===== config.mk =====
export PLATFORM = asap7
export DESIGN_NAME = adder_scheduler
export DESIGN_NICKNAME = d
export VERILOG_FILES = /design/src/rtl/kpn_fixed_pkg.sv /design/src/rtl/rr_arbiter.sv /design/src/rtl/adder_scheduler.sv
export SDC_FILE = /design/constraint.sdc
export NUM_CORES = 1
export LEC_CHECK = 0
export BUFFER_PORTS_ARGS = -buffer_cell BUFx3_ASAP7_75t_R
export CORE_AREA = 1.5 1.5 13.3 13.5
export CORNER = TC
export CTS_CLUSTER_SIZE = 30
export DETAILED_ROUTE_END_ITERATION = 10
export DIE_AREA = 0 0 14.8 15
export GPL_TIMING_DRIVEN = 0
export PLACE_DENSITY_LB_ADDON = 0.05
export SLEW_MARGIN = 5
export SYNTH_ARGS = -nofsm -noshare
export SYNTH_HDL_FRONTEND = slang
export SYNTH_SLANG_ARGS = --single-unit

===== constraint.sdc =====
# times in ps, capacitances in fF
create_clock -name clk -period 643 [get_ports clk]
set_clock_uncertainty 10 [all_clocks]
set_input_delay 128.6 -clock clk [delete_from_list [all_inputs] [get_ports clk]]
set_output_delay 128.6 -clock clk [all_outputs]
set_load 0.5 [all_outputs]

===== src/rtl/kpn_fixed_pkg.sv =====
`default_nettype none
//------------------------------------------------------------------------------
// Module   : kpn_fixed_pkg
// Brief    : shared fixed-point word layout, scheduler states and digit check
// Revision : 1.0
//------------------------------------------------------------------------------
package kpn_fixed_pkg;

  localparam int INT_W  = 12;
  localparam int FRAC_W = 4;
  localparam int WORD_W = INT_W + FRAC_W;
  localparam logic [FRAC_W-1:0] FRAC_MAX = 4'd9;

  typedef enum logic [1:0] {
    IDLE    = 2'd0,
    ISSUE   = 2'd1,
    WAIT    = 2'd2,
    RESPOND = 2'd3
  } sched_state_t;

  // The low nibble holds one decimal digit, so 10..15 are malformed operands.
  function automatic logic frac_valid(input logic [WORD_W-1:0] word);
    return (word[FRAC_W-1:0] <= FRAC_MAX);
  endfunction

endpackage
`default_nettype wire


===== src/rtl/rr_arbiter.sv =====
`default_nettype none
//------------------------------------------------------------------------------
// Module   : rr_arbiter
// Brief    : combinational round-robin pick starting one past the last winner
// Revision : 1.0
//------------------------------------------------------------------------------
module rr_arbiter #(
  parameter int NUM_REQ = 4,
  parameter int IDX_W   = 2
) (
  input  logic [NUM_REQ-1:0] req,
  input  logic [IDX_W-1:0]   last,
  output logic [NUM_REQ-1:0] grant,
  output logic [IDX_W-1:0]   grant_idx,
  output logic               grant_valid
);

  logic [IDX_W-1:0] w_idx;

  always_comb begin
    grant       = '0;
    grant_idx   = '0;
    grant_valid = 1'b0;
    w_idx       = '0;
    for (int k = 1; k <= NUM_REQ; k++) begin
      w_idx = IDX_W'((int'(last) + k) % NUM_REQ);
      if (!grant_valid && req[w_idx]) begin
        grant[w_idx] = 1'b1;
        grant_idx    = w_idx;
        grant_valid  = 1'b1;
      end
    end
  end

endmodule
`default_nettype wire


===== src/rtl/adder_scheduler.sv =====
`default_nettype none
//------------------------------------------------------------------------------
// Module   : adder_scheduler
// Brief    : time-shares one registered fixed-point adder among NUM_REQ channels
// Revision : 1.0
//------------------------------------------------------------------------------
module adder_scheduler
  import kpn_fixed_pkg::*;
#(
  parameter int NUM_REQ       = 4,
  parameter int ADDER_LATENCY = 1
) (
  input  logic                      clk,
  input  logic                      rst_n,
  input  logic [NUM_REQ-1:0]        req_valid,
  output logic [NUM_REQ-1:0]        req_ready,
  input  logic [WORD_W*NUM_REQ-1:0] req_entry_1,
  input  logic [WORD_W*NUM_REQ-1:0] req_entry_2,
  output logic [WORD_W-1:0]         adder_entry_1,
  output logic [WORD_W-1:0]         adder_entry_2,
  input  logic [WORD_W-1:0]         adder_output_1,
  output logic [NUM_REQ-1:0]        rsp_valid,
  input  logic [NUM_REQ-1:0]        rsp_ready,
  output logic [WORD_W-1:0]         rsp_data,
  output logic                      rsp_err,
  output logic                      busy
);

  localparam int c_IDX_W = (NUM_REQ > 1) ? $clog2(NUM_REQ) : 1;
  localparam int c_CNT_W = $clog2(ADDER_LATENCY + 1);

  sched_state_t         r_state;
  sched_state_t         w_next;
  logic [c_IDX_W-1:0]   r_last;
  logic [c_IDX_W-1:0]   r_gnt_idx;
  logic [c_CNT_W-1:0]   r_cnt;
  logic [WORD_W-1:0]    r_adder_e1;
  logic [WORD_W-1:0]    r_adder_e2;
  logic [WORD_W-1:0]    r_rsp_data;
  logic                 r_rsp_err;

  logic [NUM_REQ-1:0]   w_arb_grant;
  logic [c_IDX_W-1:0]   w_arb_idx;
  logic                 w_arb_valid;
  logic [WORD_W-1:0]    w_op1;
  logic [WORD_W-1:0]    w_op2;
  logic                 w_err;
  logic                 w_accept;

  rr_arbiter #(
    .NUM_REQ (NUM_REQ),
    .IDX_W   (c_IDX_W)
  ) u_arb (
    .req         (req_valid),
    .last        (r_last),
    .grant       (w_arb_grant),
    .grant_idx   (w_arb_idx),
    .grant_valid (w_arb_valid)
  );

  always_comb begin
    w_op1 = req_entry_1[WORD_W-1:0];
    w_op2 = req_entry_2[WORD_W-1:0];
    for (int i = 0; i < NUM_REQ; i++) begin
      if (w_arb_idx == c_IDX_W'(i)) begin
        w_op1 = req_entry_1[i*WORD_W +: WORD_W];
        w_op2 = req_entry_2[i*WORD_W +: WORD_W];
      end
    end
  end

  assign w_err    = !(frac_valid(w_op1) && frac_valid(w_op2));
  assign w_accept = (r_state == IDLE) && w_arb_valid;

  always_ff @(posedge clk or negedge rst_n) begin
    if (!rst_n) begin
      r_state <= IDLE;
    end else begin
      r_state <= w_next;
    end
  end

  always_comb begin
    w_next = r_state;
    case (r_state)
      IDLE:    if (w_arb_valid) w_next = w_err ? RESPOND : ISSUE;
      ISSUE:   w_next = WAIT;
      WAIT:    if (r_cnt == c_CNT_W'(1)) w_next = RESPOND;
      RESPOND: if (rsp_ready[r_gnt_idx]) w_next = IDLE;
      default: w_next = IDLE;
    endcase
  end

  // Grants are gated by reset so nothing leaks out while rst_n is held low.
  always_comb begin
    req_ready = '0;
    rsp_valid = '0;
    busy      = (r_state != IDLE);
    if ((r_state == IDLE) && rst_n) req_ready = w_arb_grant;
    if (r_state == RESPOND) rsp_valid[r_gnt_idx] = 1'b1;
  end

  always_ff @(posedge clk or negedge rst_n) begin
    if (!rst_n) begin
      r_last     <= c_IDX_W'(NUM_REQ - 1);
      r_gnt_idx  <= '0;
      r_cnt      <= '0;
      r_adder_e1 <= '0;
      r_adder_e2 <= '0;
      r_rsp_data <= '0;
      r_rsp_err  <= 1'b0;
    end else begin
      if (w_accept) begin
        r_last    <= w_arb_idx;
        r_gnt_idx <= w_arb_idx;
        if (w_err) begin
          r_rsp_data <= '0;
          r_rsp_err  <= 1'b1;
        end else begin
          r_adder_e1 <= w_op1;
          r_adder_e2 <= w_op2;
        end
      end
      if (r_state == ISSUE) r_cnt <= c_CNT_W'(ADDER_LATENCY);
      if (r_state == WAIT) begin
        if (r_cnt == c_CNT_W'(1)) begin
          r_rsp_data <= adder_output_1;
          r_rsp_err  <= 1'b0;
        end else begin
          r_cnt <= r_cnt - c_CNT_W'(1);
        end
      end
    end
  end

  assign adder_entry_1 = r_adder_e1;
  assign adder_entry_2 = r_adder_e2;
  assign rsp_data      = r_rsp_data;
  assign rsp_err       = r_rsp_err;

endmodule
`default_nettype wire


* Yosys cells after proc, flatten, opt, wreduce, memory -nomap -nowiden *
Index checks and enable logic that the tools add are counted.

storage, ports and cells
  flip-flop bits (word level) = 56
  bits of input ports = 154
  output and inout port bits = 58

cells by class
  add/subtract/negate cells = 5
  magnitude comparators = 12
  equal/unequal tests = 9
  mux-type cells = 56
  bitwise logic cells = 3
  reduce and logical (&&, ||, !) cells = 18

operators with widths
  kind                   count
  $mux W16               10
  $mux W4                6
  $mux W1                21
  $mux W2                8
  $lt A2 B3 Y1 const B   5
  $or A4 B4 Y4           3
  $logic_and A1 B1 Y1    11
  $bmux W1 S2            5
  $demux W1 S2           5
  $ge A2 B1 Y1 const B   5
  $eq A2 B2 Y1 const B   4
  $le A4 B4 Y1 const B   2
  $pmux W2 S4            1
  $ne A2 B2 Y1 const B   3
  $add A2 B1 Y2 const B  2
  $add A2 B2 Y2 const B  2
  $eq A2 B1 Y1 const B   2
  $logic_not A1 Y1       3
  $reduce_and A3 Y1      1
  $logic_not A2 Y1       1
  $reduce_and A2 Y1      1
  $reduce_bool A2 Y1     1
  $sub A1 B1 Y1 const B  1

* Logic depth before layout (Yosys ltp) *
Gate-level depths: netlist (run 1).

  depth after elaboration = 23
  depth in mapped cells = 10
  mapped depth without buffers = 7

* Cells and area by module *
From an unflattened synthesis (run 1), not the netlist that was laid out.

second synthesis, totals
  cells, all modules = 512
  area total of the unflattened synthesis = 64.356 um^2

by module, submodules not included
  module           times used  cells an instance  area each (um^2)
  adder_scheduler  1           479                60.959
  rr_arbiter       1           33                 3.397

* Worst setup path before layout (run 1) *
OpenSTA, ideal clock, no wires.

  path kind = input -> output
  from = input port req_valid[2]
  to = output port req_ready[3]
  arrival time = 308.3 ps
  path slack = 196.1 ps
  cell stages on the path = 7
  buffers on the path = 3
  path through = BUFx3 > INVx1 > AND2x2 > AO21x2 > BUFx2 > BUFx2 > AND3x1

between the ends
  longest elaborated chain between the ends = 13
  elaborated cells between the ends (all ways) = 25

RTL lines
  what                           RTL line               source
  start, declared                adder_scheduler.sv:15  input logic [NUM_REQ-1:0] req_valid,
  $bmux W1 S2                    rr_arbiter.sv:27       if (!grant_valid && req[w_idx]) begin
  $mux W1 (implied by the code)  rr_arbiter.sv:27
  $mux W1                        rr_arbiter.sv:27
  $logic_not A1 Y1               rr_arbiter.sv:27
  $logic_and A1 B1 Y1            rr_arbiter.sv:27
  $mux W1                        rr_arbiter.sv:27
  $logic_not A1 Y1               rr_arbiter.sv:27
  $logic_and A1 B1 Y1            rr_arbiter.sv:27
  $mux W1                        rr_arbiter.sv:27
  $logic_not A1 Y1               rr_arbiter.sv:27
  $logic_and A1 B1 Y1            rr_arbiter.sv:27
  $mux W4 *                      rr_arbiter.sv:27
  $mux W4 *                      adder_scheduler.sv:99  if ((r_state == IDLE) && rst_n) req_ready = w_arb_grant;
  end, declared                  adder_scheduler.sv:16  output logic [NUM_REQ-1:0] req_ready,

Every way passes the cells marked *; elsewhere a longest branch is shown, timed or not. The select of a mux whose other input is x is not followed.

* Final worst setup path (run 1) *
  from = register r_last[0]
  to = output port req_ready[3]

between the ends
  longest elaborated chain between the ends = 14
  elaborated cells between the ends (all ways) = 49

RTL lines
  what                                                   RTL line                source
  start, declared                                        adder_scheduler.sv:34   logic [c_IDX_W-1:0] r_last;
  start signal, assigned                                 adder_scheduler.sv:105  r_last <= c_IDX_W'(NUM_REQ - 1);
  start signal, assigned                                 adder_scheduler.sv:114  r_last <= w_arb_idx;
  branches (longest 12 deep; another with $lt A2 B3 Y1)  -
  $mux W4 *                                              rr_arbiter.sv:27
  $mux W4 *                                              adder_scheduler.sv:99

Mark *: on every way between the ends. The select of a mux whose other input is x is not followed.

==> flow_summary_export.csv, run 1 <==
group,metric,value,unit
worst_setup_path,cp.required,504,ps
timing,holdWs,46.9,ps
global_route,grt_pass1_vias,5389,
finish,layout.cells.most_common,"BUFx3",
run,cap_violations,0,
die,die_h,15,µm
placed_design,placed_cell_area,84.4,µm²
cts,numCtsBuffers,5,
finish,area_delta_synth_final,39.5,%
yosys,yosysTopAreaCell,"DFFASRHQNx1",
timing,setup_tns,0,ps
yosys,synthAdderAreaFrac,0,%
timing,maxSlewViolCount,0,
die,die_w,14.8,µm
yosys,synthCells,486,
die,ios,212,
route,wire_per_inst,2.20,µm
route,drtIter0Drc,159,
power_and_ir_drop,p_leak,67.4,nW
route,drc,0,
finish,layout_common_cells,"212 x BUFx3, 80 x INVx1, 56 x DFFASRHQNx1, 56 x TIEHIx1, 48 x NAND2x1",
timing,post-route-min-period,509,ps
placed_design,port_buffers,209,
cts,ctsHoldBuffers,0,
timing,fin_ws,134,ps
yosys,synthDistinctLibCells,36,
die,rows,44,
global_route,use_m4,4.33,%
yosys,synth_comb_area_leader,"compound AO/OA/AOI/OAI gates",
route,firstDrtPassIters,4,
timing,rsz0062_at_grt,"no",
cts,clk_latency,62,ps
finish,final_nets,911,
yosys,synth_xor_area_share,0,%
placed_design,dpl.hpwl,1.52,mm
global_route,grt_busiest_layer,"M2",
finish,drive_gt1_share,52.4,%
worst_setup_path,crit_path_max_fanout,10,
global_route,grt_usage,10.0,%
yosys,ys_seq_elements,56,
timing,final_hold_viol_count,0,
timing,setup_viol,0,
cts,cts_sinks,56,
cts,path_clk_slew,31,ps
global_route,overflow,0,
die,die_area,222,µm²
timing,fin_crit_sh,79.1,%
outcome,status,"finished clean",
yosys,synth_area_leaders,"DFFASRHQNx1 35%, OA22x2 7.2%, NAND2x1 6.9%",
power_and_ir_drop,ir_drop,1980,µV
cts,cts_buffer_depth,2,
worst_setup_path,path_class,"reg -> out",
yosys,synthArstFlopShare,100,%
timing,tightest_slew,214,ps
finish,stdcell_area,85.2,µm²
placed_design,gp_congestion,0.564,
worst_setup_path,crit_path_end_kind,"primary output",
global_route,m3_usage,17.8,%
min_path,min_path_type,"reg -> reg",
placed_design,preCtsSetupSlack,146,ps
yosys,synth_compound_area_share,30.0,%
global_route,grt_use_m2,21.4,%
yosys,netlist_area,61.1,µm²
worst_setup_path,crit_arrival,370,ps
cts,cts_setup_buffers,0,
cts,htreeDepth,2,
timing,fmax,1.97,GHz
route,via_count,5627,
finish,n_antenna_cell,0,
yosys,synthSimpleGateAreaFrac,23.8,%
cts,cts_resized,0,
yosys,synth_ff_type,"DFFASRHQNx1",
global_route,grt_max_degree,61,
route,vias_per_cell,6.65,
power_and_ir_drop,total_power,0.734,mW
route,postRouteAntennaNets,0,
timing,slew_headroom,33.1,%
route,drt_wl_total,1.86,mm
power_and_ir_drop,power_density,8610,nW/µm²
worst_setup_path,crit_path_start_kind,"flop",
yosys,yosysTopAreaCellShare,34.7,%
yosys,yosysSeqAreaShare,34.7,%
die,core-area,140,µm²
finish,fillCellCount,814,
cts,cts_tree,"done",
global_route,grt_pass1_wl,2.77,mm
yosys,yosysWarnings,1,
yosys,syn_area_per_cell,0.126,µm²
die,start_util,43.7,%
cts,cts_root_buf,"BUFx4",
[state kept, by name, indices dropped and copies added (netlist names)]
| register | cells |
|---|---|
| r_cnt | 1 |
| r_state | 2 |
| r_gnt_idx | 2 |
| adder_entry_1 | 16 |
| rsp_err | 1 |
| r_last | 2 |
| rsp_data | 16 |
| adder_entry_2 | 16 |
[layout make-up]
class / count / area, µm² / area share, %
buffer: 38 / 3.44 / 4.04
clock buffer: 6 / 0.714 / 0.838
clock inverter: 2 / 0.160 / 0.188
inverter: 81 / 3.56 / 4.17
multi-input combinational: 310 / 32.8 / 38.5
sequential: 56 / 21.2 / 24.9
tap: 88 / 2.57 / 3.01
tie: 56 / 2.45 / 2.87
timing repair buffer: 209 / 18.3 / 21.4
[synthesized netlist by cell type (3+ instances only)]
cell type,n
AND2x2,37
AND3x1,8
AO21x1,22
AO22x1,13
AO22x2,10
AO32x1,11
AOI21x1,11
BUFx2,26
BUFx3,3
BUFx6f,8
DFFASRHQNx1,56
INVx1,80
NAND2x1,48
NOR2x1,18
OA211x2,32
OA21x2,6
OA22x2,30
OAI21x1,4
OR2x2,19
OR3x1,25
OR4x1,4
[power by group]
part / leakage, nW / internal, mW / total (mW) / switching (mW)
combinational: 56.3 / 0.254 / 0.475 / 0.221
sequential: 10.1 / 0.180 / 0.203 / 0.0235
clock: 1.08 / 0.0221 / 0.0557 / 0.0335
[path summary, 6_finish.rpt]
kind / slack (ps) / depth (start not counted) / endpoint / startpoint
worst max register to register: 245 / 9 / adder_entry_1[9] / r_last[0]
min in group asynchronous: 71 / 1 / adder_entry_2[8] / rst_n
worst max-delay path: 134 / 8 / req_ready[3] / r_last[0]
worst min register to register: 47 / 1 / rsp_err / rsp_err
max in group asynchronous: 441 / 1 / r_last[0] / rst_n
worst min-delay path: 47 / 1 / rsp_err / rsp_err
[cell families after synthesis]
| family | after synthesis |
|---|---|
| flops | 56 |
| buf+inv | 119 |
| compound gates | 147 |
| other cells | 1 |
| simple gates | 163 |
[layer usage]
layer  vias to the layer above  wire length (µm)
M3                         447               782
M7                           -                 0
M5                           0               187
M2                        2904               661
M1                        2131                 -
M6                           0                 0
M4                         145               227
[worst max-delay path, cell delays in order (launching register included)]
cell,delay (ps)
DFFASRHQNx1,68
BUFx6f,30
NAND2x2,18
AO21x1,26
AO21x2,32
BUFx2,41
BUFx2,41
AND3x1,29
BUFx3,18
[stage by stage]
step	util, %	cells
after floorplan	-	541
after global placement	60.3	838
after detailed placement	60.3	838
after CTS	61.0	846
after global routing	61.0	846
final	61.0	846
Power figures use the tool's default switching activity.
==> run 2, diff against run 1 <==
==> constraint.sdc (replaced) <==
# times in ps, capacitances in fF
create_clock -name clk -period 435 [get_ports clk]
set_clock_uncertainty 10 [all_clocks]
set_input_delay 87 -clock clk [delete_from_list [all_inputs] [get_ports clk]]
set_output_delay 87 -clock clk [all_outputs]
set_load 0.5 [all_outputs]
==> run 2 against run 1 <==
  * First-iteration DRC count is 4.4% lower
  * Worst hold slack worse by 18 ps
  * Count of clock-buffer cells in the layout stayed put
  * Core utilization stayed put
  * Clock power is 48% higher
  * Power is 48% higher
  * Routed wire length is 0.27% higher
  * Critical endpoint is now req_ready[1]
  * Largest cell class unchanged
==> flow_summary_export.csv, run 2 (synthesis results as in run 1) <==
group,metric,value,unit
outcome,status,"finished clean",
die,ios,212,
timing,rsz0062_at_grt,"no",
timing,holdWs,29.2,ps
placed_design,placed_cell_area,84.4,µm²
die,die_area,222,µm²
worst_setup_path,path_class,"reg -> out",
cts,cts_sinks,56,
worst_setup_path,slowest_delay,69,ps
route,drc,0,
cts,cts_tree,"done",
worst_setup_path,cp_cell_sequence,"BUFx6f > AOI211x1 > OA31x2 > BUFx4f > AND3x1 > BUFx3",
finish,fin_cells,845,
timing,slew_headroom,33.2,%
global_route,grt_usage,9.99,%
worst_setup_path,cp.required,338,ps
worst_setup_path,crit_arrival,318,ps
route,wire_per_inst,2.20,µm
finish,final_nets,910,
worst_setup_path,cpLargestDelayFamily,"buffers and inverters",
cts,numCtsBuffers,5,
power_and_ir_drop,ir_drop,2940,µV
timing,setup_tns,0,ps
cts,cts_root_buf,"BUFx4",
finish,layout_common_cells,"214 x BUFx3, 80 x INVx1, 56 x DFFASRHQNx1, 56 x TIEHIx1, 48 x NAND2x1",
power_and_ir_drop,power_density,12700,nW/µm²
global_route,overflow,0,
placed_design,place_inst,838,
placed_design,gp_congestion,0.564,
timing,tightest_slew,214,ps
finish,n_antenna_cell,0,
route,vias_per_cell,6.67,
timing,fin_crit_sh,95.4,%
placed_design,port_buffers,209,
die,core-area,140,µm²
route,firstDrtPassIters,3,
worst_setup_path,crit_path_end_kind,"primary output",
power_and_ir_drop,p_leak,67.5,nW
worst_setup_path,crit_path_max_fanout,19,
route,via_count,5638,
placed_design,dpl.hpwl,1.52,mm
cts,cts_buffer_depth,2,
worst_setup_path,slowest_stage,"DFFASRHQNx1",
die,die_h,15,µm
min_path,min_path_type,"in -> async",
finish,drive_gt1_share,52.3,%
timing,post-route-min-period,415,ps
global_route,grt_pass1_wl,2.77,mm
timing,final_hold_viol_count,0,
global_route,grt_pass1_vias,5380,
finish,area_delta_synth_final,39.5,%
timing,setup_viol,0,
global_route,grt_max_degree,61,
finish,layout.cells.most_common,"BUFx3",
finish,stdcell_area,85.2,µm²
worst_setup_path,crit_path_start_kind,"flop",
route,postRouteAntennaNets,0,
die,rows,44,
cts,path_clk_slew,32,ps
cts,clk_latency,62,ps
timing,maxSlewViolCount,0,
run,cap_violations,0,
die,die_w,14.8,µm
route,drt_wl_total,1.86,mm
worst_setup_path,worst-path-buf-inv,3,
finish,fin_util,61.0,%
route,drtIter0Drc,152,
die,start_util,43.7,%
cts,htreeDepth,2,
timing,fmax,2.41,GHz
## run 2: path summary, 6_finish.rpt
path	start	end	slack [ps]	cells after the start
setup reg to reg	r_last[0]	adder_entry_1[9]	21	10
min in group clk	adder_output_1[11]	rsp_data[11]	30	2
hold reg to reg	rsp_err	rsp_err	47	1
setup / recovery	r_last[0]	req_ready[1]	20	6
max in group asynchronous	rst_n	r_last[1]	275	1
hold / removal	rst_n	adder_entry_2[8]	29	1
## run 2: timing repair
item                                    CTS  global route
hold buffers                              0             0
pin swaps                                 0             1
endpoints found under the setup margin    3             3
gates resized for setup                   1             1
setup buffers                             0             2
## run 2: per-layer routing
metal	vias to the layer above	global-route usage [%]	routed length, µm
M1	2129	-	-
M2	2922	21.4	657
M3	440	17.7	787
M4	147	4.33	230
M5	0	5.96	186
M6	0	0	0
M7	-	0	0
## run 2: cell type report
class,count,area [µm²]
clock buffer,6,0.714
clock inverter,2,0.160
tie,56,2.45
sequential,56,21.2
multi-input combinational,310,32.8
fill,810,54.6
tap,88,2.57
inverter,81,3.56
buffer,35,3.27
timing repair buffer,211,18.5
## run 2: stage by stage
step / power (mW) / setup WS [ps]
finish: 1.09 / 20.2
global route: 1.13 / 5.64
CTS: 1.09 / -11.7
detailed placement: 1.01 / 17.0
global placement: 1.00 / 19.7
floorplan: 0.796 / 56.9
## run 2: where the power goes
| part | internal (mW) | switching [mW] | total [mW] |
|---|---|---|---|
| clock network | 0.0327 | 0.0497 | 0.0824 |
| registers | 0.266 | 0.0347 | 0.301 |
| logic | 0.376 | 0.327 | 0.703 |
==> run 3, diff against run 2 <==
--- a/config.mk
+++ b/config.mk
@@ -6,11 +6,14 @@
 export NUM_CORES = 1
 export LEC_CHECK = 0
 export BUFFER_PORTS_ARGS = -buffer_cell BUFx3_ASAP7_75t_R
-export CORE_AREA = 1.5 1.5 13.3 13.5
+export CELL_PAD_IN_SITES_DETAIL_PLACEMENT = 1
+export CELL_PAD_IN_SITES_GLOBAL_PLACEMENT = 2
+export CORE_AREA = 1.5 1.5 15.9 16.1
 export CORNER = TC
+export CTS_BUF_LIST = BUFx4_ASAP7_75t_R
 export CTS_CLUSTER_SIZE = 30
 export DETAILED_ROUTE_END_ITERATION = 10
-export DIE_AREA = 0 0 14.8 15
+export DIE_AREA = 0 0 17.4 17.6
 export GPL_TIMING_DRIVEN = 0
 export PLACE_DENSITY_LB_ADDON = 0.05
 export SLEW_MARGIN = 5
==> constraint.sdc (replaced) <==
# times in ps, capacitances in fF
create_clock -name clk -period 400 [get_ports clk]
set_clock_uncertainty 10 [all_clocks]
set_input_delay 80 -clock clk [delete_from_list [all_inputs] [get_ports clk]]
set_output_delay 80 -clock clk [all_outputs]
set_load 0.5 [all_outputs]
==> run 3 against run 2 <==
  * Power is 15% higher
  * Sequential power up 8.6%
  * Critical path depth increased by 1
  * Worst hold slack got worse by 11 ps
  * Die area is 38% higher
  * Count of clock-buffer cells in the layout shrank 1
  * Combinational power increased by 18%
  * Non-clock buffer count grew 20
  * Critical path type unchanged
  * Clock power is 8.0% higher
  * Setup slack worse by 17 ps
==> flow_summary_export.csv, run 3 (synthesis results as in run 1) <==
group,metric,value,unit
global_route,grt_pass1_vias,5524,
power_and_ir_drop,p_leak,72.5,nW
cts,cts_sinks,56,
route,firstDrtPassIters,2,
timing,fin_ws,3.10,ps
route,via_count,5554,
power_and_ir_drop,ir_drop,2650,µV
finish,layout_common_cells,"228 x BUFx3, 80 x INVx1, 56 x DFFASRHQNx1, 56 x TIEHIx1, 48 x NAND2x1",
worst_setup_path,cp_cell_sequence,"BUFx6f > BUFx4f > AND3x1 > AO21x2 > BUFx6f > AND3x1 > BUFx3",
timing,setup_tns,0,ps
cts,cts_root_buf,"BUFx4",
finish,final_nets,930,
timing,rsz0062_at_grt,"yes",
outcome,status,"finished clean",
die,start_util,29.7,%
die,die_h,17.6,µm
timing,fin_crit_sh,99.2,%
timing,fmax,2.52,GHz
timing,setup_viol,0,
worst_setup_path,slowest_stage,"DFFASRHQNx1",
placed_design,port_buffers,209,
worst_setup_path,crit_path_end_kind,"primary output",
power_and_ir_drop,power_density,14100,nW/µm²
cts,path_clk_slew,38,ps
timing,maxSlewViolCount,0,
finish,fin_cells,883,
worst_setup_path,path_class,"reg -> out",
timing,final_hold_viol_count,0,
cts,cts_buffer_depth,2,
timing,tightest_slew,209,ps
route,drtIter0Drc,73,
timing,post-route-min-period,397,ps
power_and_ir_drop,total_power,1.25,mW
route,drt_wl_total,2.13,mm
worst_setup_path,crit_path_max_fanout,7,
timing,slew_headroom,34.8,%
cts,clk_latency,66,ps
placed_design,dpl.hpwl,1.71,mm
route,vias_per_cell,6.29,
finish,drive_gt1_share,53.9,%
worst_setup_path,slowest_delay,69,ps
finish,n_antenna_cell,0,
route,postRouteAntennaNets,0,
die,ios,212,
global_route,grt_pass1_wl,3.13,mm
route,drc,0,
die,rows,53,
finish,fillCellCount,1429,
min_path,min_path_type,"in -> reg",
cts,htreeDepth,2,
finish,area_delta_synth_final,45.1,%
cts,cts_tree,"done",
worst_setup_path,crit_path_start_kind,"flop",
run,cap_violations,0,
global_route,grt_max_degree,61,
global_route,overflow,0,
placed_design,gp_congestion,0.544,
finish,layout.cells.most_common,"BUFx3",
placed_design,preCtsSetupSlack,-10.5,ps
worst_setup_path,cp.required,310,ps
global_route,grt_usage,8.22,%
die,core-area,206,µm²
cts,numCtsBuffers,5,
die,die_w,17.4,µm
timing,holdWs,18.0,ps
worst_setup_path,crit_arrival,307,ps
placed_design,place_inst,856,
cts,ctsHoldBuffers,0,
die,die_area,306,µm²
route,wire_per_inst,2.41,µm
## run 3: changes by cell type in the layout (fill, tap and decap cells not counted)
| cell | delta |
|---|---|
| BUFx12f | +3 |
| BUFx2 | -3 |
| BUFx6f | +7 |
| INVx3 | -1 |
| CKINVDCx5p33 | +1 |
| BUFx4f | -1 |
| AO22x2 | +3 |
| BUFx10 | -1 |
| INVx6 | +1 |
| BUFx3 | +14 |
| AO22x1 | -3 |
## run 3: final timing paths
kind / startpoint / end / slack, ps / depth (start not counted)
setup / recovery: r_last[0] / req_ready[3] / 3 / 7
hold / removal: adder_output_1[12] / rsp_data[12] / 18 / 2
setup reg to reg: r_last[0] / adder_entry_2[11] / 4 / 10
hold reg to reg: rsp_err / rsp_err / 47 / 1
max in group asynchronous: rst_n / r_last[1] / 263 / 1
min in group asynchronous: rst_n / rsp_data[8] / 31 / 1
## run 3: critical path, delay by kind of cell, from the launching register on
family	cells	cell delay [ps]
flip-flops	1	69
AND/OR/NAND/NOR	2	54
AO/OA/AOI/OAI	1	31
buffers and inverters	4	85
## run 3: layout make-up
type / instances / area, µm² / area share (%)
multi-input combinational: 310 / 32.9 / 37.1
sequential: 56 / 21.2 / 23.9
timing repair buffer: 229 / 20.2 / 22.8
buffer: 37 / 4.18 / 4.72
inverter: 81 / 3.56 / 4.01
tap: 106 / 3.09 / 3.49
tie: 56 / 2.45 / 2.76
clock inverter: 3 / 0.525 / 0.592
clock buffer: 5 / 0.510 / 0.575
## run 3: routing by layer
| metal | GRT usage, % | vias up | wire, µm |
|---|---|---|---|
| M7 | 0 | - | 0 |
| M6 | 0 | 0 | 0 |
| M5 | 3.36 | 0 | 145 |
| M4 | 4.90 | 126 | 256 |
| M3 | 14.8 | 326 | 897 |
| M2 | 17.5 | 2933 | 830 |
| M1 | - | 2169 | - |
## run 3: what timing repair did
item / CTS / global route
endpoints found under the setup margin: 3 / 42
setup buffers: 10 / 9
gates cloned: 0 / 1
gates resized for setup: 17 / 10
hold endpoints to repair: 0 / 0
pin swaps: 3 / 7
## run 3: where the power goes
group / internal, mW / total [mW] / switching (mW)
Clock: 0.0279 / 0.0890 / 0.0610
Combinational: 0.456 / 0.833 / 0.377
Sequential: 0.289 / 0.327 / 0.0382
## run 3: through the flow
| stage | util [%] | area [µm²] |
|---|---|---|
| floorplan | - | 63.5 |
| global placement | 41.3 | 84.9 |
| detailed placement | 41.3 | 84.9 |
| CTS | 42.5 | 87.3 |
| global route | 43.1 | 88.7 |
| finish | 43.1 | 88.7 |
